`src/rtl/steer_en_ctrl_if.sv`:
```
// Load-cell sample bus and steering-enable status grouped for steer_en_ctrl.
interface steer_en_ctrl_if #(
    parameter int unsigned LD_W = 12
);
    logic [LD_W-1:0] lft_ld;
    logic [LD_W-1:0] rght_ld;
    logic            vld;
    logic            en_steer;
    logic            rider_off;
    logic [1:0]      state_o;

    // Sample source side: drives load cells, observes the controller.
    modport master (
        output lft_ld,
        output rght_ld,
        output vld,
        input  en_steer,
        input  rider_off,
        input  state_o
    );

    // Controller side.
    modport slave (
        input  lft_ld,
        input  rght_ld,
        input  vld,
        output en_steer,
        output rider_off,
        output state_o
    );
endinterface

```
`src/rtl/steer_en_ctrl.sv`:
```
// Steering enable controller: qualifies rider presence and balance from two
// load cells, waits for a settle period, and debounces rider step-off.
module steer_en_ctrl #(
    parameter int unsigned LD_W         = 12,
    parameter int unsigned MIN_RIDER_WT = 12'h200,
    parameter int unsigned HYST         = 12'h040,
    parameter int unsigned TMR_CYCLES   = 65_000_000,
    parameter int unsigned OFF_DEB      = 8
) (
    input  logic           clk,
    input  logic           rst_n,
    steer_en_ctrl_if.slave bus
);

    localparam int unsigned SUM_W = LD_W + 1;
    localparam int unsigned CMP_W = LD_W + 5;
    localparam int unsigned TMR_W = (TMR_CYCLES > 2) ? $clog2(TMR_CYCLES) : 1;
    localparam int unsigned DEB_W = (OFF_DEB > 2) ? $clog2(OFF_DEB) : 1;

    localparam logic [TMR_W-1:0] TMR_FULL = TMR_W'(TMR_CYCLES - 1);
    localparam logic [DEB_W-1:0] DEB_LAST = DEB_W'(OFF_DEB - 1);
    localparam logic [CMP_W-1:0] HI_TH    = CMP_W'(MIN_RIDER_WT + HYST);
    // Lower bound clamps to zero, so sum_lt_min can never assert in that case.
    localparam logic [CMP_W-1:0] LO_TH    =
        (MIN_RIDER_WT >= HYST) ? CMP_W'(MIN_RIDER_WT - HYST) : '0;

    typedef enum logic [1:0] {
        IDLE  = 2'b00,
        WAIT  = 2'b01,
        STEER = 2'b10
    } state_t;

    state_t           state, state_nxt;
    logic [TMR_W-1:0] tmr_q, tmr_nxt;
    logic [DEB_W-1:0] deb_q, deb_nxt;
    logic             en_steer_q, en_steer_nxt;
    logic             rider_off_q, rider_off_nxt;

    logic [SUM_W-1:0] sum;
    logic [LD_W-1:0]  diff;
    logic [CMP_W-1:0] sum_x, diff_x;
    logic             sum_gt_min, sum_lt_min;
    logic             diff_gt_eighth, diff_gt_15_16;

    // Weight sum, imbalance magnitude and threshold comparisons at full width.
    always_comb begin
        sum            = SUM_W'(bus.lft_ld) + SUM_W'(bus.rght_ld);
        diff           = (bus.lft_ld >= bus.rght_ld) ? (bus.lft_ld - bus.rght_ld)
                                                      : (bus.rght_ld - bus.lft_ld);
        sum_x          = CMP_W'(sum);
        diff_x         = CMP_W'(diff);
        sum_gt_min     = (sum_x > HI_TH);
        sum_lt_min     = (sum_x < LO_TH);
        diff_gt_eighth = ((diff_x << 3) > sum_x);
        diff_gt_15_16  = ((diff_x << 4) > (sum_x * CMP_W'(15)));
    end

    // State, timers and registered outputs.
    always_ff @(posedge clk or negedge rst_n) begin
        if (!rst_n) begin
            state       <= IDLE;
            tmr_q       <= '0;
            deb_q       <= '0;
            en_steer_q  <= 1'b0;
            rider_off_q <= 1'b0;
        end else begin
            state       <= state_nxt;
            tmr_q       <= tmr_nxt;
            deb_q       <= deb_nxt;
            en_steer_q  <= en_steer_nxt;
            rider_off_q <= rider_off_nxt;
        end
    end

    // Next-state, settle timer, step-off debounce and output decode.
    always_comb begin
        state_nxt     = state;
        tmr_nxt       = tmr_q;
        deb_nxt       = deb_q;
        rider_off_nxt = 1'b0;

        case (state)
            IDLE: begin
                if (bus.vld && sum_gt_min) begin
                    state_nxt = WAIT;
                    tmr_nxt   = '0;
                end
            end
            WAIT: begin
                if (bus.vld) begin
                    if (sum_lt_min) begin
                        state_nxt     = IDLE;
                        rider_off_nxt = 1'b1;
                    end else if (diff_gt_eighth) begin
                        tmr_nxt = '0;
                    end else if (tmr_q == TMR_FULL) begin
                        state_nxt = STEER;
                    end else begin
                        tmr_nxt = tmr_q + TMR_W'(1);
                    end
                end
            end
            STEER: begin
                if (bus.vld) begin
                    if (sum_lt_min) begin
                        state_nxt     = IDLE;
                        rider_off_nxt = 1'b1;
                        deb_nxt       = '0;
                    end else if (diff_gt_15_16) begin
                        if (deb_q == DEB_LAST) begin
                            state_nxt = WAIT;
                            tmr_nxt   = '0;
                            deb_nxt   = '0;
                        end else begin
                            deb_nxt = deb_q + DEB_W'(1);
                        end
                    end else begin
                        deb_nxt = '0;
                    end
                end
            end
            default: begin
                // Illegal encoding: recover silently to IDLE.
                state_nxt = IDLE;
                tmr_nxt   = '0;
                deb_nxt   = '0;
            end
        endcase

        en_steer_nxt = (state_nxt == STEER);
    end

    assign bus.en_steer  = en_steer_q;
    assign bus.rider_off = rider_off_q;
    assign bus.state_o   = state;

endmodule

```
`src/flat_wrapper.sv`:
```
// flat-port wrapper written by rule: the top's interface ports become plain ports
module steer_en_ctrl_flat 
#(
    parameter int unsigned LD_W         = 12,
    parameter int unsigned MIN_RIDER_WT = 12'h200,
    parameter int unsigned HYST         = 12'h040,
    parameter int unsigned TMR_CYCLES   = 65_000_000,
    parameter int unsigned OFF_DEB      = 8
)
  (clk, rst_n, bus_lft_ld, bus_rght_ld, bus_vld, bus_en_steer, bus_rider_off, bus_state_o);
  steer_en_ctrl_if #(.LD_W(LD_W)) bus_i ();
  input  logic clk;
  input  logic rst_n;
  input wire logic [$bits(bus_i.lft_ld)-1:0] bus_lft_ld;
  input wire logic [$bits(bus_i.rght_ld)-1:0] bus_rght_ld;
  input wire logic [$bits(bus_i.vld)-1:0] bus_vld;
  output wire logic [$bits(bus_i.en_steer)-1:0] bus_en_steer;
  output wire logic [$bits(bus_i.rider_off)-1:0] bus_rider_off;
  output wire logic [$bits(bus_i.state_o)-1:0] bus_state_o;
  assign bus_i.lft_ld = bus_lft_ld;
  assign bus_i.rght_ld = bus_rght_ld;
  assign bus_i.vld = bus_vld;
  assign bus_en_steer = bus_i.en_steer;
  assign bus_rider_off = bus_i.rider_off;
  assign bus_state_o = bus_i.state_o;
  steer_en_ctrl #(.LD_W(LD_W), .MIN_RIDER_WT(MIN_RIDER_WT), .HYST(HYST), .TMR_CYCLES(TMR_CYCLES), .OFF_DEB(OFF_DEB)) u_core (.clk(clk), .rst_n(rst_n), .bus(bus_i));
endmodule
```
`config.mk`:
```
export PLATFORM = asap7
export DESIGN_NAME = steer_en_ctrl_flat
export DESIGN_NICKNAME = d
export VERILOG_FILES = /design/src/rtl/steer_en_ctrl_if.sv /design/src/rtl/steer_en_ctrl.sv /design/src/flat_wrapper.sv
export SDC_FILE = /design/constraint.sdc
export NUM_CORES = 1
export LEC_CHECK = 0
export BUFFER_PORTS_ARGS = -buffer_cell BUFx2_ASAP7_75t_R
export CAP_MARGIN = 25
export CORE_UTILIZATION = 40
export CORNER = TC
export CTS_CLUSTER_DIAMETER = 8
export DETAILED_ROUTE_END_ITERATION = 10
export PLACE_DENSITY_LB_ADDON = 0.2
export SLEW_MARGIN = 30
export SYNTH_ARGS = -nofsm -noshare
export SYNTH_HDL_FRONTEND = slang
export SYNTH_SLANG_ARGS = --single-unit
```
`constraint.sdc`:
```
# times in ps, capacitances in fF
create_clock -name clk -period 3000 [get_ports clk]
set_clock_uncertainty 20 [all_clocks]
set_input_delay 600 -clock clk [delete_from_list [all_inputs] [get_ports clk]]
set_output_delay 600 -clock clk [all_outputs]
set_load 5 [all_outputs]
```
==> flow_summary.html, run 1 <==
<table>
<tr><th>Metric</th><th>Value</th></tr>
<tr><th colspan="2">Route</th></tr>
<tr><td>DR WL M4</td><td>between 70 and 80 um</td></tr>
<tr><td>Number of DRC markers after the initial detailed-route iteration</td><td>approximately 190</td></tr>
<tr><td>Remaining design rule violation count</td><td>0</td></tr>
<tr><td>Detail-routed via count per cell</td><td>about 7.5</td></tr>
<tr><td>Routed wire length</td><td>~1700 um</td></tr>
<tr><td>Router iterations before antenna repair</td><td>4</td></tr>
<tr><td>Post-DRT Antenna Nets</td><td>0</td></tr>
<tr><td>Post-route M2 wirelength</td><td>661 um</td></tr>
<tr><td>M3 WL</td><td>between 900 and 1000 um</td></tr>
<tr><td>Vias after detailed routing</td><td>6594</td></tr>
<tr><td>Average wire per cell in the routed design</td><td>1.94 um</td></tr>
<tr><th colspan="2">GRT</th></tr>
<tr><td>Overall Global Routing Usage</td><td>7.40%</td></tr>
<tr><td>Grt total ovfl</td><td>0</td></tr>
<tr><td>Maximum number of pins on one net before global-route repair</td><td>33</td></tr>
<tr><td>First-pass GRT wire length</td><td>around 2800 um</td></tr>
<tr><td>Number of global-route vias before repair</td><td>6154</td></tr>
<tr><th colspan="2">Floorplanning</th></tr>
<tr><td>Initial cell density of the core</td><td>between 40% and 50%</td></tr>
<tr><td>Number of top-level design ports</td><td>31</td></tr>
<tr><td>Number of cell rows</td><td>between 50 and 60</td></tr>
<tr><td>Vertical die dimension</td><td>16.6 um</td></tr>
<tr><td>DIE AREA</td><td>approximately 280 sq um</td></tr>
<tr><td>Area of the placeable core</td><td>roughly 210 sq um</td></tr>
<tr><td>Width of the die</td><td>about 17 um</td></tr>
<tr><th colspan="2">Critical path</th></tr>
<tr><td>Worst-case register-to-register setup slack</td><td>2423 ps</td></tr>
<tr><td>Crit. End Element</td><td>flop</td></tr>
<tr><td>Slowest cell on the critical path</td><td>FAx1_ASAP7_75t_R</td></tr>
<tr><td>Number of cells traversed by the worst register-to-register path</td><td>14</td></tr>
<tr><td>Arrival time reported for the critical path endpoint</td><td>1548 ps</td></tr>
<tr><td>Worst-path maximum fanout</td><td>27</td></tr>
<tr><td>Kind of critical path</td><td>primary input to flop</td></tr>
<tr><td>Delay contributed by the slowest stage of the critical path</td><td>~160 ps</td></tr>
<tr><td>Buffering stage count on the worst path with inverters included</td><td>3</td></tr>
<tr><td>Required @ worst endpoint</td><td>3017 ps</td></tr>
<tr><td>Startpoint Class</td><td>primary input</td></tr>
<tr><td>Launching point of the worst reg2reg path</td><td>u_core.tmr_q[0]</td></tr>
<tr><td>Top cell family by delay on the critical path</td><td>adder cells</td></tr>
<tr><td>Crit Reg-Reg Endpoint</td><td>u_core.tmr_q[25]</td></tr>
<tr><th colspan="2">Synth</th></tr>
<tr><td>FF+latch count, synth</td><td>32</td></tr>
<tr><td>Dominant register cell in the synthesized netlist</td><td>DFFASRHQNx1_ASAP7_75t_R</td></tr>
<tr><td>Total number of yosys warnings</td><td>1</td></tr>
<tr><td>Sequential area share after synthesis</td><td>approximately 14%</td></tr>
<tr><td>Distinct cells, synth</td><td>44</td></tr>
<tr><td>Cell type with the largest total area after synthesis</td><td>DFFASRHQNx1_ASAP7_75t_R</td></tr>
<tr><td>Synth async-reset ratio</td><td>100%</td></tr>
<tr><td>Dominant cells by area after synthesis</td><td>DFFASRHQNx1_ASAP7_75t_R, XNOR2x2_ASAP7_75t_R, AO21x1_ASAP7_75t_R</td></tr>
<tr><td>Mapped Cells</td><td>about 740</td></tr>
<tr><td>Most instantiated cells after synthesis</td><td>INVx1_ASAP7_75t_R, AO21x1_ASAP7_75t_R, AND2x2_ASAP7_75t_R, OR3x1_ASAP7_75t_R, XNOR2x2_ASAP7_75t_R</td></tr>
<tr><td>Top-area cell type share of the netlist area</td><td>about 14%</td></tr>
<tr><td>Most used standard cell by instance count after synthesis</td><td>INVx1_ASAP7_75t_R</td></tr>
<tr><td>Mean instance size in the synthesized netlist</td><td>roughly 0.12 sq um</td></tr>
<tr><td>Area of the mapped netlist</td><td>85.8 sq um</td></tr>
<tr><th colspan="2">Timing</th></tr>
<tr><td>Post-Route Setup TNS</td><td>0 ps</td></tr>
<tr><td>Setup repair after global routing missed its margin</td><td>false</td></tr>
<tr><td>Final Slew Violations</td><td>0</td></tr>
<tr><td>Worst slew margin relative to its limit</td><td>between 30% and 40%</td></tr>
<tr><td>Crit share post-route</td><td>51.0%</td></tr>
<tr><td>Setup-violating endpoint count in the final report</td><td>0</td></tr>
<tr><td>Worst hold margin</td><td>around 40 ps</td></tr>
<tr><td>Final hold violations</td><td>0</td></tr>
<tr><td>Post-layout min period</td><td>1531 ps</td></tr>
<tr><td>Highest Clock Rate</td><td>roughly 650 MHz</td></tr>
<tr><td>Transition time at the pin with the least slew margin</td><td>209 ps</td></tr>
<tr><th colspan="2">Flow run</th></tr>
<tr><td>Max-cap violations</td><td>0</td></tr>
<tr><th colspan="2">Clock tree</th></tr>
<tr><td>Post-CTS Setup Bufs</td><td>0</td></tr>
<tr><td>Clock tree root driver cell</td><td>BUFx4_ASAP7_75t_R</td></tr>
<tr><td>Number of buffers on the longest clock path</td><td>2</td></tr>
<tr><td>Latest clock arrival within the worst-skew pair</td><td>approximately 56 ps</td></tr>
<tr><td>Number of H-tree branching levels</td><td>2</td></tr>
<tr><td>Clock net sink count</td><td>32</td></tr>
<tr><td>Clock transition at path regs</td><td>20 ps</td></tr>
<tr><td>Number of buffers created by CTS</td><td>5</td></tr>
<tr><td>PostCTS Resize Cnt</td><td>0</td></tr>
<tr><td>Post-CTS Hold Buffers</td><td>0</td></tr>
<tr><td>Clock tree from TritonCTS</td><td>done</td></tr>
<tr><th colspan="2">Placement</th></tr>
<tr><td>Quantity of I/O buffers inserted on ports</td><td>30</td></tr>
<tr><td>Cell total after placement</td><td>roughly 880</td></tr>
<tr><td>HPWL after detailed placement</td><td>1390 um</td></tr>
<tr><td>Last weighted congestion value of the routability-driven placer</td><td>0.565</td></tr>
<tr><th colspan="2">Power and ir drop</th></tr>
<tr><td>Peak supply drop</td><td>approximately 0.71 mV</td></tr>
<tr><td>Total power</td><td>around 0.00017 W</td></tr>
<tr><td>Power per cell area</td><td>about 1900 nW/um^2</td></tr>
<tr><td>Leakage Power</td><td>approximately 65 nW</td></tr>
<tr><th colspan="2">Finish</th></tr>
<tr><td>Share of layout cells above drive strength 1</td><td>39.2%</td></tr>
<tr><td>Final cell count without fillers</td><td>~890</td></tr>
<tr><td>Count of filler cells inserted in the layout</td><td>~1100</td></tr>
<tr><td>Ant diodes</td><td>0</td></tr>
<tr><td>Final net count</td><td>just over 800</td></tr>
<tr><td>Area growth from synthesis to layout</td><td>5.59%</td></tr>
<tr><th colspan="2">Worst hold path</th></tr>
<tr><td>Min-Delay Endpoint</td><td>u_core.deb_q[1]</td></tr>
<tr><td>Worst hold path class</td><td>flop to flop</td></tr>
<tr><td>Min-Delay Path Depth</td><td>1</td></tr>
<tr><td>Origin of the worst min-delay path</td><td>u_core.deb_q[1]</td></tr>
<tr><th colspan="2">Run status</th></tr>
<tr><td>Status</td><td>finished, final reports clean</td></tr>
</table>
==> cells in the final DEF (no fill, tap or decap), drive strengths merged <==
cell type / count
BUF: 38
NOR3: 7
OR5: 1
AO222: 1
AND3: 27
NAND2: 25
AO221: 11
AO22: 7
OR4: 9
OA31: 8
AOI21: 9
TIEHI: 32
OR2: 28
AND5: 7
OR3: 53
MAJ: 31
AND4: 24
AOI221: 3
OA211: 18
AND2: 54
AO31: 4
AO211: 1
XOR2: 17
OA21: 41
NOR2: 30
OAI21: 7
NAND3: 1
OA222: 2
AO21: 63
INV: 95
DFFASRHQN: 32
AOI22: 1
FA: 16
XNOR2: 53
OA22: 4
AO32: 19
==> stage by stage <==
step,worst slack (ps),cell area [sq um],util (%)
3_3_place_gp,1420,89.5,42.9
4_1_cts,1471,90.6,43.4
3_5_place_dp,1409,89.5,42.9
2_1_floorplan,1499,87.1,-
6_report,1469,90.6,43.4
5_1_grt,1439,90.6,43.4
==> where the power goes <==
part | internal [W] | switching (W)
Combinational | 0.0000814 | 0.0000702
Clock | 0.00000689 | 0.00000436
Sequential | 0.00000781 | 0.000000377
==> worst max path at each step <==
stage                   start                to  cells after the start
5_1_grt        bus_rght_ld[1]  u_core.tmr_q[23]                     25
2_1_floorplan  bus_rght_ld[1]  u_core.tmr_q[25]                     27
3_5_place_dp   bus_rght_ld[1]   u_core.tmr_q[6]                     25
4_1_cts        bus_rght_ld[1]   u_core.tmr_q[4]                     25
6_report       bus_rght_ld[1]   u_core.tmr_q[6]                     25
3_3_place_gp   bus_rght_ld[1]   u_core.tmr_q[7]                     25
==> flip-flops by register name (all words and copies together) (netlist names) <==
register              count
u_core.tmr_q             26
u_core.deb_q              3
u_core.bus.state_o        2
u_core.bus.rider_off      1
==> logic make-up (layout without fill, tap and decap cells) <==
| family | Yosys count | count (layout) | share of synthesized area, % |
|---|---|---|---|
| xor+xnor | 70 | 70 | 13.2 |
| simple gates | 266 | 266 | 28.7 |
| buf+inv | 127 | 133 | 8.29 |
| fa+ha+maj | 47 | 47 | 8.55 |
| compound gates | 199 | 199 | 27.1 |
| flops | 32 | 32 | 14.1 |
| other cells | 1 | 32 | 0.0510 |
==> area by class of cell <==
cell class	instances	area, sq um	share of cell area (%)
Tap cell	106	3.09	3.41
Clock buffer	8	1.09	1.21
Multi-Input combinational cell	582	66.5	73.4
Timing Repair Buffer	30	2.19	2.41
Inverter	95	4.18	4.62
Sequential cell	32	12.1	13.4
Tie cell	32	1.40	1.55
==> layer usage <==
| layer | vias up | track usage, % | share of wire (%) |
|---|---|---|---|
| M1 | 2626 | - | - |
| M3 | 246 | 17.3 | 56 |
| M7 | - | 0 | 0 |
| M6 | 0 | 0 | 0 |
| M4 | 22 | 0.953 | 4.6 |
| M2 | 3700 | 16.0 | 38 |
| M5 | 0 | 1.10 | 1.2 |
No activity file was read; power rests on OpenSTA's default activity.
==> inputs of run 2 (changes only) <==
--- a/config.mk
+++ b/config.mk
@@ -5,6 +5,7 @@
 export SDC_FILE = /design/constraint.sdc
 export NUM_CORES = 1
 export LEC_CHECK = 0
+export ABC_AREA = 1
 export BUFFER_PORTS_ARGS = -buffer_cell BUFx2_ASAP7_75t_R
 export CAP_MARGIN = 25
 export CORE_UTILIZATION = 40
==> constraint.sdc (replaced) <==
# times in ps, capacitances in fF
create_clock -name clk -period 1590 [get_ports clk]
set_clock_uncertainty 20 [all_clocks]
set_input_delay 318 -clock clk [delete_from_list [all_inputs] [get_ports clk]]
set_output_delay 318 -clock clk [all_outputs]
set_load 5 [all_outputs]
==> flow_summary.html, run 2 <==
<table>
<tr><th>Metric</th><th>Value</th></tr>
<tr><th colspan="2">Run status</th></tr>
<tr><td>Status</td><td>finished, final reports clean</td></tr>
<tr><th colspan="2">Placement</th></tr>
<tr><td>Cell total after placement</td><td>between 1000 and 1500</td></tr>
<tr><td>Last weighted congestion value of the routability-driven placer</td><td>~0.53</td></tr>
<tr><td>HPWL after detailed placement</td><td>between 1000 and 1500 um</td></tr>
<tr><td>Quantity of I/O buffers inserted on ports</td><td>30</td></tr>
<tr><td>Worst Setup Slack post-DPL</td><td>273 ps</td></tr>
<tr><th colspan="2">Synth</th></tr>
<tr><td>Dominant cells by area after synthesis</td><td>NAND2x1_ASAP7_75t_R, DFFASRHQNx1_ASAP7_75t_R, NOR2x1_ASAP7_75t_R</td></tr>
<tr><td>Area of the mapped netlist</td><td>around 94 sq um</td></tr>
<tr><td>Synth async-reset ratio</td><td>100%</td></tr>
<tr><td>Cell type with the largest total area after synthesis</td><td>NAND2x1_ASAP7_75t_R</td></tr>
<tr><td>Most used standard cell by instance count after synthesis</td><td>INVx1_ASAP7_75t_R</td></tr>
<tr><td>Dominant register cell in the synthesized netlist</td><td>DFFASRHQNx1_ASAP7_75t_R</td></tr>
<tr><td>Sequential area share after synthesis</td><td>about 13%</td></tr>
<tr><td>Most instantiated cells after synthesis</td><td>INVx1_ASAP7_75t_R, NAND2x1_ASAP7_75t_R, NOR2x1_ASAP7_75t_R, OAI21x1_ASAP7_75t_R, AOI21x1_ASAP7_75t_R</td></tr>
<tr><td>Distinct cells, synth</td><td>37</td></tr>
<tr><td>Total number of yosys warnings</td><td>1</td></tr>
<tr><td>Top-area cell type share of the netlist area</td><td>13.2%</td></tr>
<tr><td>Mapped Cells</td><td>904</td></tr>
<tr><td>FF+latch count, synth</td><td>32</td></tr>
<tr><td>Mean instance size in the synthesized netlist</td><td>around 0.10 sq um</td></tr>
<tr><th colspan="2">Clock tree</th></tr>
<tr><td>Clock tree from TritonCTS</td><td>done</td></tr>
<tr><td>Clock net sink count</td><td>32</td></tr>
<tr><td>Latest clock arrival within the worst-skew pair</td><td>approximately 54 ps</td></tr>
<tr><td>PostCTS Resize Cnt</td><td>0</td></tr>
<tr><td>Number of buffers created by CTS</td><td>5</td></tr>
<tr><td>Number of buffers on the longest clock path</td><td>2</td></tr>
<tr><td>Number of H-tree branching levels</td><td>2</td></tr>
<tr><td>Clock tree root driver cell</td><td>BUFx4_ASAP7_75t_R</td></tr>
<tr><td>Post-CTS Hold Buffers</td><td>0</td></tr>
<tr><td>Post-CTS Setup Bufs</td><td>0</td></tr>
<tr><td>Clock transition at path regs</td><td>around 19 ps</td></tr>
<tr><th colspan="2">Floorplanning</th></tr>
<tr><td>Initial cell density of the core</td><td>about two fifths</td></tr>
<tr><td>Number of top-level design ports</td><td>31</td></tr>
<tr><td>Vertical die dimension</td><td>~17 um</td></tr>
<tr><td>DIE AREA</td><td>approximately 300 sq um</td></tr>
<tr><td>Area of the placeable core</td><td>roughly 230 sq um</td></tr>
<tr><td>Number of cell rows</td><td>56</td></tr>
<tr><td>Width of the die</td><td>about 17 um</td></tr>
<tr><th colspan="2">GRT</th></tr>
<tr><td>First-pass GRT wire length</td><td>2840 um</td></tr>
<tr><td>Maximum number of pins on one net before global-route repair</td><td>33</td></tr>
<tr><td>Grt total ovfl</td><td>0</td></tr>
<tr><td>Overall Global Routing Usage</td><td>6.92%</td></tr>
<tr><td>Number of global-route vias before repair</td><td>6400</td></tr>
<tr><th colspan="2">Route</th></tr>
<tr><td>Post-route M2 wirelength</td><td>726 um</td></tr>
<tr><td>Post-DRT Antenna Nets</td><td>0</td></tr>
<tr><td>Detail-routed via count per cell</td><td>around 6.4</td></tr>
<tr><td>Average wire per cell in the routed design</td><td>between 1.5 and 2 um</td></tr>
<tr><td>Router iterations before antenna repair</td><td>4</td></tr>
<tr><td>Number of DRC markers after the initial detailed-route iteration</td><td>56</td></tr>
<tr><td>Vias after detailed routing</td><td>a little under 7000</td></tr>
<tr><td>M3 WL</td><td>roughly 870 um</td></tr>
<tr><td>DR WL M4</td><td>61 um</td></tr>
<tr><td>Topmost layer with routed signal wires</td><td>M5</td></tr>
<tr><td>Remaining design rule violation count</td><td>0</td></tr>
<tr><td>Routed wire length</td><td>approximately 1700 um</td></tr>
<tr><th colspan="2">Timing</th></tr>
<tr><td>Highest Clock Rate</td><td>between 800 and 900 MHz</td></tr>
<tr><td>Setup-violating endpoint count in the final report</td><td>0</td></tr>
<tr><td>Transition time at the pin with the least slew margin</td><td>203 ps</td></tr>
<tr><td>Crit share post-route</td><td>between 70% and 80%</td></tr>
<tr><td>Crit path setup slack, layout</td><td>~350 ps</td></tr>
<tr><td>Setup repair after global routing missed its margin</td><td>false</td></tr>
<tr><td>Worst slew margin relative to its limit</td><td>approximately 36%</td></tr>
<tr><td>Post-layout min period</td><td>roughly 1200 ps</td></tr>
<tr><td>Post-Route Setup TNS</td><td>0 ps</td></tr>
<tr><td>Final Slew Violations</td><td>0</td></tr>
<tr><td>Final hold violations</td><td>0</td></tr>
<tr><th colspan="2">Critical path</th></tr>
<tr><td>Number of cells traversed by the worst register-to-register path</td><td>22</td></tr>
<tr><td>Top cell family by delay on the critical path</td><td>simple AND/OR/NAND/NOR gates</td></tr>
<tr><td>Crit Reg-Reg Endpoint</td><td>u_core.tmr_q[25]</td></tr>
<tr><td>Required @ worst endpoint</td><td>approximately 1600 ps</td></tr>
<tr><td>Arrival time reported for the critical path endpoint</td><td>around 1300 ps</td></tr>
<tr><td>Crit. End Element</td><td>flop</td></tr>
<tr><td>Worst-case register-to-register setup slack</td><td>roughly 950 ps</td></tr>
<tr><td>Stages on worst setup path</td><td>35</td></tr>
<tr><td>Slowest cell on the critical path</td><td>FAx1_ASAP7_75t_R</td></tr>
<tr><td>Startpoint of the worst setup timing path</td><td>bus_rght_ld[0]</td></tr>
<tr><td>Buffering stage count on the worst path with inverters included</td><td>7</td></tr>
<tr><td>Startpoint Class</td><td>primary input</td></tr>
<tr><td>Most used cell, CP</td><td>NAND2x1_ASAP7_75t_R</td></tr>
<tr><td>Worst-path maximum fanout</td><td>26</td></tr>
<tr><td>Delay contributed by the slowest stage of the critical path</td><td>slightly above 60 ps</td></tr>
<tr><td>Endpoint of the worst setup timing path</td><td>u_core.tmr_q[0]</td></tr>
<tr><td>Kind of critical path</td><td>primary input to flop</td></tr>
<tr><td>Launching point of the worst reg2reg path</td><td>u_core.tmr_q[1]</td></tr>
<tr><th colspan="2">Worst hold path</th></tr>
<tr><td>Worst hold path class</td><td>flop to flop</td></tr>
<tr><td>Min-Delay Path Depth</td><td>1</td></tr>
<tr><th colspan="2">Flow run</th></tr>
<tr><td>Max-cap violations</td><td>0</td></tr>
<tr><th colspan="2">Finish</th></tr>
<tr><td>Most common cell after layout, fill and taps aside</td><td>INVx1_ASAP7_75t_R</td></tr>
<tr><td>Post-layout utilization of the core</td><td>43.3%</td></tr>
<tr><td>Reg with most FFs</td><td>u_core.tmr_q</td></tr>
<tr><td>Share of layout cells above drive strength 1</td><td>between 10% and 20%</td></tr>
<tr><td>Final net count</td><td>~1000</td></tr>
<tr><td>Final cell count without fillers</td><td>between 1000 and 1500</td></tr>
<tr><td>Commonest cells after routing, fill and taps aside</td><td>INVx1_ASAP7_75t_R, NAND2x1_ASAP7_75t_R, NOR2x1_ASAP7_75t_R, OAI21x1_ASAP7_75t_R, AOI21x1_ASAP7_75t_R</td></tr>
<tr><td>Count of filler cells inserted in the layout</td><td>around 1300</td></tr>
<tr><td>Ant diodes</td><td>0</td></tr>
<tr><td>Area growth from synthesis to layout</td><td>6.34%</td></tr>
<tr><td>Largest register FFs</td><td>26</td></tr>
<tr><th colspan="2">Power and ir drop</th></tr>
<tr><td>Leakage Power</td><td>~69 nW</td></tr>
<tr><td>Power per cell area</td><td>about 3300 nW/um^2</td></tr>
<tr><td>Peak supply drop</td><td>between 1 and 1.5 mV</td></tr>
</table>
==> run 2: cell count changes after synthesis, sizes merged, moves of 26 or more <==
| cell | change |
|---|---|
| OR2 | -26 |
| INV | +72 |
| AOI21 | +55 |
| NAND2 | +120 |
| OR3 | -40 |
| XOR2 | +27 |
| XNOR2 | -44 |
| OAI21 | +67 |
| NOR2 | +86 |
==> run 2: cell type report <==
class,instances,area [sq um],share of cell area [%]
tie cells,32,1.40,1.39
inverters,167,7.41,7.37
well taps,112,3.27,3.25
flip-flops and latches,32,12.1,12.1
multi-input cells,686,73.1,72.8
repair buffers,35,2.60,2.58
clock buffers,5,0.510,0.508
==> run 2: worst register-to-register path, stage delays in order (launching register included) <==
cell	delay (ps)
DFFASRHQNx1_ASAP7_75t_R	69
OR3x1_ASAP7_75t_R	44
NOR2x1_ASAP7_75t_R	19
NAND2x1_ASAP7_75t_R	18
NOR2x1_ASAP7_75t_R	22
NAND2x1_ASAP7_75t_R	21
NOR2x1_ASAP7_75t_R	17
NAND2x1_ASAP7_75t_R	20
OR3x1_ASAP7_75t_R	46
NOR2x1_ASAP7_75t_R	18
NAND2x1_ASAP7_75t_R	21
NOR2x1_ASAP7_75t_R	17
NAND2x1_ASAP7_75t_R	18
NOR2x1_ASAP7_75t_R	20
NAND2x1_ASAP7_75t_R	18
NOR2x1_ASAP7_75t_R	26
AND3x1_ASAP7_75t_R	45
AND3x1_ASAP7_75t_R	44
NAND2x1_ASAP7_75t_R	25
OR3x1_ASAP7_75t_R	35
AOI21x1_ASAP7_75t_R	14
NAND2x1_ASAP7_75t_R	15
NAND2x1_ASAP7_75t_R	14
==> run 2: how the worst min path moves through the flow <==
stage,start,end,slack (ps)
CTS,u_core.deb_q[2],u_core.deb_q[2],38
finish,u_core.deb_q[2],u_core.deb_q[2],38
global route,u_core.deb_q[2],u_core.deb_q[2],39
detailed placement,u_core.deb_q[2],u_core.deb_q[2],38
global placement,u_core.deb_q[2],u_core.deb_q[2],37
floorplan,u_core.deb_q[2],u_core.deb_q[2],36
==> run 2: per-layer routing <==
| metal | track usage (%) | vias to the layer above |
|---|---|---|
| M1 | - | 2910 |
| M2 | 16.5 | 3748 |
| M3 | 14.9 | 127 |
| M4 | 0.960 | 9 |
| M5 | 0.940 | 0 |
| M6 | 0 | 0 |
| M7 | 0 | - |
==> run 2: per-stage QoR <==
step	hold WS, ps	area, sq um	power [W]
floorplan	35.8	95.8	0.000297
global placement	37.0	99.8	0.000320
detailed placement	38.0	99.8	0.000321
CTS	37.8	100	0.000334
global route	38.9	100	0.000352
finish	37.9	100	0.000332
==> run 2: kinds of logic (layout without fill, tap and decap cells) <==
| logic type | Yosys count | count (layout) | share of synthesized area (%) |
|---|---|---|---|
| AOI/OAI and AO/OA | 232 | 232 | 27.0 |
| DFF | 32 | 32 | 12.8 |
| adders and majority gates | 23 | 23 | 4.43 |
| and+or+nand+nor | 378 | 378 | 37.0 |
| buffers and inverters | 185 | 207 | 9.68 |
| xor gates and xnor gates | 53 | 53 | 9.01 |
| other | 1 | 32 | 0.0463 |
==> run 2: power by group <==
part | internal [W] | switching (W)
sequential | 0.0000148 | 0.000000993
combinational | 0.000121 | 0.000183
clock | 0.00000571 | 0.00000736
total | 0.000141 | 0.000191
==> inputs of run 3 (changes only) <==
--- a/config.mk
+++ b/config.mk
@@ -5,7 +5,7 @@
 export SDC_FILE = /design/constraint.sdc
 export NUM_CORES = 1
 export LEC_CHECK = 0
-export ABC_AREA = 1
+export ABC_AREA = 0
 export BUFFER_PORTS_ARGS = -buffer_cell BUFx2_ASAP7_75t_R
 export CAP_MARGIN = 25
 export CORE_UTILIZATION = 40
==> constraint.sdc (replaced) <==
# times in ps, capacitances in fF
create_clock -name clk -period 1020 [get_ports clk]
set_clock_uncertainty 20 [all_clocks]
set_input_delay 204 -clock clk [delete_from_list [all_inputs] [get_ports clk]]
set_output_delay 204 -clock clk [all_outputs]
set_load 5 [all_outputs]
==> flow_summary.html, run 3 (same netlist as run 1, synthesis figures left out) <==
<table>
<tr><th>Metric</th><th>Value</th></tr>
<tr><th colspan="2">Run status</th></tr>
<tr><td>Status</td><td>finished, final reports clean</td></tr>
<tr><th colspan="2">Critical path</th></tr>
<tr><td>Crit. End Element</td><td>flop</td></tr>
<tr><td>Arrival time reported for the critical path endpoint</td><td>about 1000 ps</td></tr>
<tr><td>Endpoint of the worst setup timing path</td><td>u_core.tmr_q[5]</td></tr>
<tr><td>Kind of critical path</td><td>primary input to flop</td></tr>
<tr><td>Crit Reg-Reg Endpoint</td><td>u_core.tmr_q[25]</td></tr>
<tr><td>Worst-path maximum fanout</td><td>5</td></tr>
<tr><td>Number of cells traversed by the worst register-to-register path</td><td>14</td></tr>
<tr><td>Worst-case register-to-register setup slack</td><td>444 ps</td></tr>
<tr><td>Required @ worst endpoint</td><td>between 1000 and 1500 ps</td></tr>
<tr><td>Launching point of the worst reg2reg path</td><td>u_core.tmr_q[0]</td></tr>
<tr><td>Startpoint Class</td><td>primary input</td></tr>
<tr><td>Startpoint of the worst setup timing path</td><td>bus_lft_ld[0]</td></tr>
<tr><th colspan="2">Route</th></tr>
<tr><td>Average wire per cell in the routed design</td><td>around 1.9 um</td></tr>
<tr><td>Number of DRC markers after the initial detailed-route iteration</td><td>210</td></tr>
<tr><td>Router iterations before antenna repair</td><td>4</td></tr>
<tr><td>Vias after detailed routing</td><td>around 7000</td></tr>
<tr><td>Remaining design rule violation count</td><td>0</td></tr>
<tr><td>Post-DRT Antenna Nets</td><td>0</td></tr>
<tr><td>Routed wire length</td><td>roughly 1800 um</td></tr>
<tr><td>Detail-routed via count per cell</td><td>between 7 and 8</td></tr>
<tr><th colspan="2">Flow run</th></tr>
<tr><td>Max-cap violations</td><td>0</td></tr>
<tr><th colspan="2">Timing</th></tr>
<tr><td>Transition time at the pin with the least slew margin</td><td>150 ps</td></tr>
<tr><td>Final hold violations</td><td>0</td></tr>
<tr><td>Highest Clock Rate</td><td>approximately 990 MHz</td></tr>
<tr><td>Final Slew Violations</td><td>0</td></tr>
<tr><td>Crit share post-route</td><td>between 90% and 100%</td></tr>
<tr><td>Setup repair after global routing missed its margin</td><td>true</td></tr>
<tr><td>Worst slew margin relative to its limit</td><td>about 53%</td></tr>
<tr><td>Post-layout min period</td><td>~1000 ps</td></tr>
<tr><td>Setup-violating endpoint count in the final report</td><td>0</td></tr>
<tr><td>Crit path setup slack, layout</td><td>~14 ps</td></tr>
<tr><th colspan="2">Power and ir drop</th></tr>
<tr><td>Proportion of power drawn by the clock network</td><td>between 4 and 5%</td></tr>
<tr><td>Cell-internal power</td><td>around 0.00032 W</td></tr>
<tr><td>Share of total power consumed by net switching</td><td>between 40% and 50%</td></tr>
<tr><td>Net Switching</td><td>around 0.00023 W</td></tr>
<tr><td>Peak supply drop</td><td>between 1.5 and 2 mV</td></tr>
<tr><td>Part of the total power dissipated in combinational logic</td><td>about nine tenths</td></tr>
<tr><td>Total power</td><td>around 0.00055 W</td></tr>
<tr><td>Leakage Power</td><td>approximately 74 nW</td></tr>
<tr><td>Portion of total power attributed to sequential cells</td><td>4.4%</td></tr>
<tr><td>Power per cell area</td><td>roughly 5600 nW/um^2</td></tr>
<tr><th colspan="2">Clock tree</th></tr>
<tr><td>Post-CTS Hold Buffers</td><td>0</td></tr>
<tr><td>Latest clock arrival within the worst-skew pair</td><td>about 55 ps</td></tr>
<tr><td>Clock tree root driver cell</td><td>BUFx4_ASAP7_75t_R</td></tr>
<tr><td>Clock net sink count</td><td>32</td></tr>
<tr><td>Number of H-tree branching levels</td><td>2</td></tr>
<tr><td>Number of buffers created by CTS</td><td>5</td></tr>
<tr><td>Clock transition at path regs</td><td>about 19 ps</td></tr>
<tr><td>Number of buffers on the longest clock path</td><td>2</td></tr>
<tr><td>Clock tree from TritonCTS</td><td>done</td></tr>
<tr><th colspan="2">Floorplanning</th></tr>
<tr><td>Width of the die</td><td>16.6 um</td></tr>
<tr><td>Vertical die dimension</td><td>roughly 17 um</td></tr>
<tr><td>Initial cell density of the core</td><td>about two fifths</td></tr>
<tr><td>Number of cell rows</td><td>53</td></tr>
<tr><td>DIE AREA</td><td>about 280 sq um</td></tr>
<tr><td>Number of top-level design ports</td><td>31</td></tr>
<tr><td>Area of the placeable core</td><td>roughly 210 sq um</td></tr>
<tr><th colspan="2">Placement</th></tr>
<tr><td>Cell total after placement</td><td>about 950</td></tr>
<tr><td>Cell Area, Placed</td><td>about 96 sq um</td></tr>
<tr><td>Worst Setup Slack post-DPL</td><td>-50.3 ps</td></tr>
<tr><td>Last weighted congestion value of the routability-driven placer</td><td>0.584</td></tr>
<tr><td>Quantity of I/O buffers inserted on ports</td><td>30</td></tr>
<tr><td>HPWL after detailed placement</td><td>1470 um</td></tr>
<tr><th colspan="2">GRT</th></tr>
<tr><td>Maximum number of pins on one net before global-route repair</td><td>33</td></tr>
<tr><td>Number of global-route vias before repair</td><td>6475</td></tr>
<tr><td>Grt total ovfl</td><td>0</td></tr>
<tr><td>First-pass GRT wire length</td><td>about 2900 um</td></tr>
<tr><td>Overall Global Routing Usage</td><td>under 10%</td></tr>
<tr><th colspan="2">Worst hold path</th></tr>
<tr><td>Worst hold path class</td><td>flop to flop</td></tr>
<tr><td>Origin of the worst min-delay path</td><td>u_core.deb_q[1]</td></tr>
<tr><th colspan="2">Finish</th></tr>
<tr><td>Reg with most FFs</td><td>u_core.tmr_q</td></tr>
<tr><td>Largest register FFs</td><td>26</td></tr>
<tr><td>Most common cell after layout, fill and taps aside</td><td>INVx1_ASAP7_75t_R</td></tr>
<tr><td>Final cell count without fillers</td><td>959</td></tr>
<tr><td>Area growth from synthesis to layout</td><td>13.8%</td></tr>
<tr><td>Share of layout cells above drive strength 1</td><td>44.9%</td></tr>
<tr><td>Commonest cells after routing, fill and taps aside</td><td>INVx1_ASAP7_75t_R, BUFx3_ASAP7_75t_R, AO21x1_ASAP7_75t_R, AND2x2_ASAP7_75t_R, OR3x1_ASAP7_75t_R</td></tr>
<tr><td>Count of filler cells inserted in the layout</td><td>around 1100</td></tr>
<tr><td>Ant diodes</td><td>0</td></tr>
<tr><td>Post-layout instance area</td><td>around 98 sq um</td></tr>
<tr><td>Final net count</td><td>895</td></tr>
</table>
## run 3: area by class of cell
cell class / count / area (sq um) / area share, %
timing repair buffer: 104 / 9.29 / 9.52
clock buffer: 8 / 0.831 / 0.852
sequential: 32 / 12.1 / 12.4
tie: 32 / 1.40 / 1.43
multi-input combinational: 582 / 66.6 / 68.3
tap: 106 / 3.09 / 3.17
inverter: 95 / 4.24 / 4.35
## run 3: worst min path at each step
stage,cells past startpoint,end
2_1_floorplan,1,u_core.deb_q[1]
3_3_place_gp,1,u_core.deb_q[1]
3_5_place_dp,1,u_core.deb_q[1]
4_1_cts,1,u_core.deb_q[1]
5_1_grt,1,u_core.deb_q[1]
6_report,1,u_core.deb_q[1]
## run 3: power by group through the flow
stage	logic (W)	registers (W)	clock network (W)
3_5_place_dp	0.000493	0.0000247	0
6_report	0.000497	0.0000241	0.0000262
2_1_floorplan	0.000418	0.0000246	0
4_1_cts	0.000494	0.0000241	0.0000268
3_3_place_gp	0.000487	0.0000247	0
5_1_grt	0.000521	0.0000241	0.0000279
## run 3: what timing repair did
| item | in CTS | in global routing |
|---|---|---|
| endpoints found under the hold margin | 0 | 0 |
| gates resized for setup | 0 | 14 |
| endpoints found under the setup margin | 0 | 27 |
| setup buffers | 0 | 4 |
## run 3: stage by stage
| stage | hold slack, ps | setup TNS [ps] | utilization [%] |
|---|---|---|---|
| after floorplan | 37.7 | -1161 | - |
| after global placement | 39.9 | -914 | 45.9 |
| after detailed placement | 41.5 | -1230 | 45.9 |
| after CTS | 41.1 | 0 | 46.3 |
| after global routing | 43.5 | -45.3 | 46.8 |
| final | 40.3 | 0 | 46.8 |
## run 3: worst max-delay path, stage by stage
cell                 delay [ps]
BUFx12f_ASAP7_75t_R          13
NAND2x2_ASAP7_75t_R          12
FAx1_ASAP7_75t_R             26
MAJx2_ASAP7_75t_R            39
OA211x2_ASAP7_75t_R          32
OA211x2_ASAP7_75t_R          35
AO21x1_ASAP7_75t_R           25
XNOR2x2_ASAP7_75t_R          37
XNOR2x2_ASAP7_75t_R          39
XNOR2x2_ASAP7_75t_R          31
FAx1_ASAP7_75t_R             74
NOR2x1_ASAP7_75t_R           32
AO21x1_ASAP7_75t_R           28
AO221x1_ASAP7_75t_R          32
NAND2x1_ASAP7_75t_R          20
MAJx2_ASAP7_75t_R            28
MAJx2_ASAP7_75t_R            30
OA21x2_ASAP7_75t_R           24
OA21x2_ASAP7_75t_R           20
OA22x2_ASAP7_75t_R           23
XNOR2x2_ASAP7_75t_R          40
XNOR2x1_ASAP7_75t_R          22
OR5x1_ASAP7_75t_R            43
OA31x2_ASAP7_75t_R           38
BUFx2_ASAP7_75t_R            31
OR3x1_ASAP7_75t_R            30
AO21x1_ASAP7_75t_R           23
## run 3: routing by layer
layer  vias to the layer above  routed length, um  global-route usage (%)
M7                           -                  0                       0
M6                           0                  0                       0
M5                           0                 24                    1.23
M4                          19                 89                    1.04
M3                         287                999                    17.8
M2                        3886                666                    16.4
M1                        2775                  -                       -
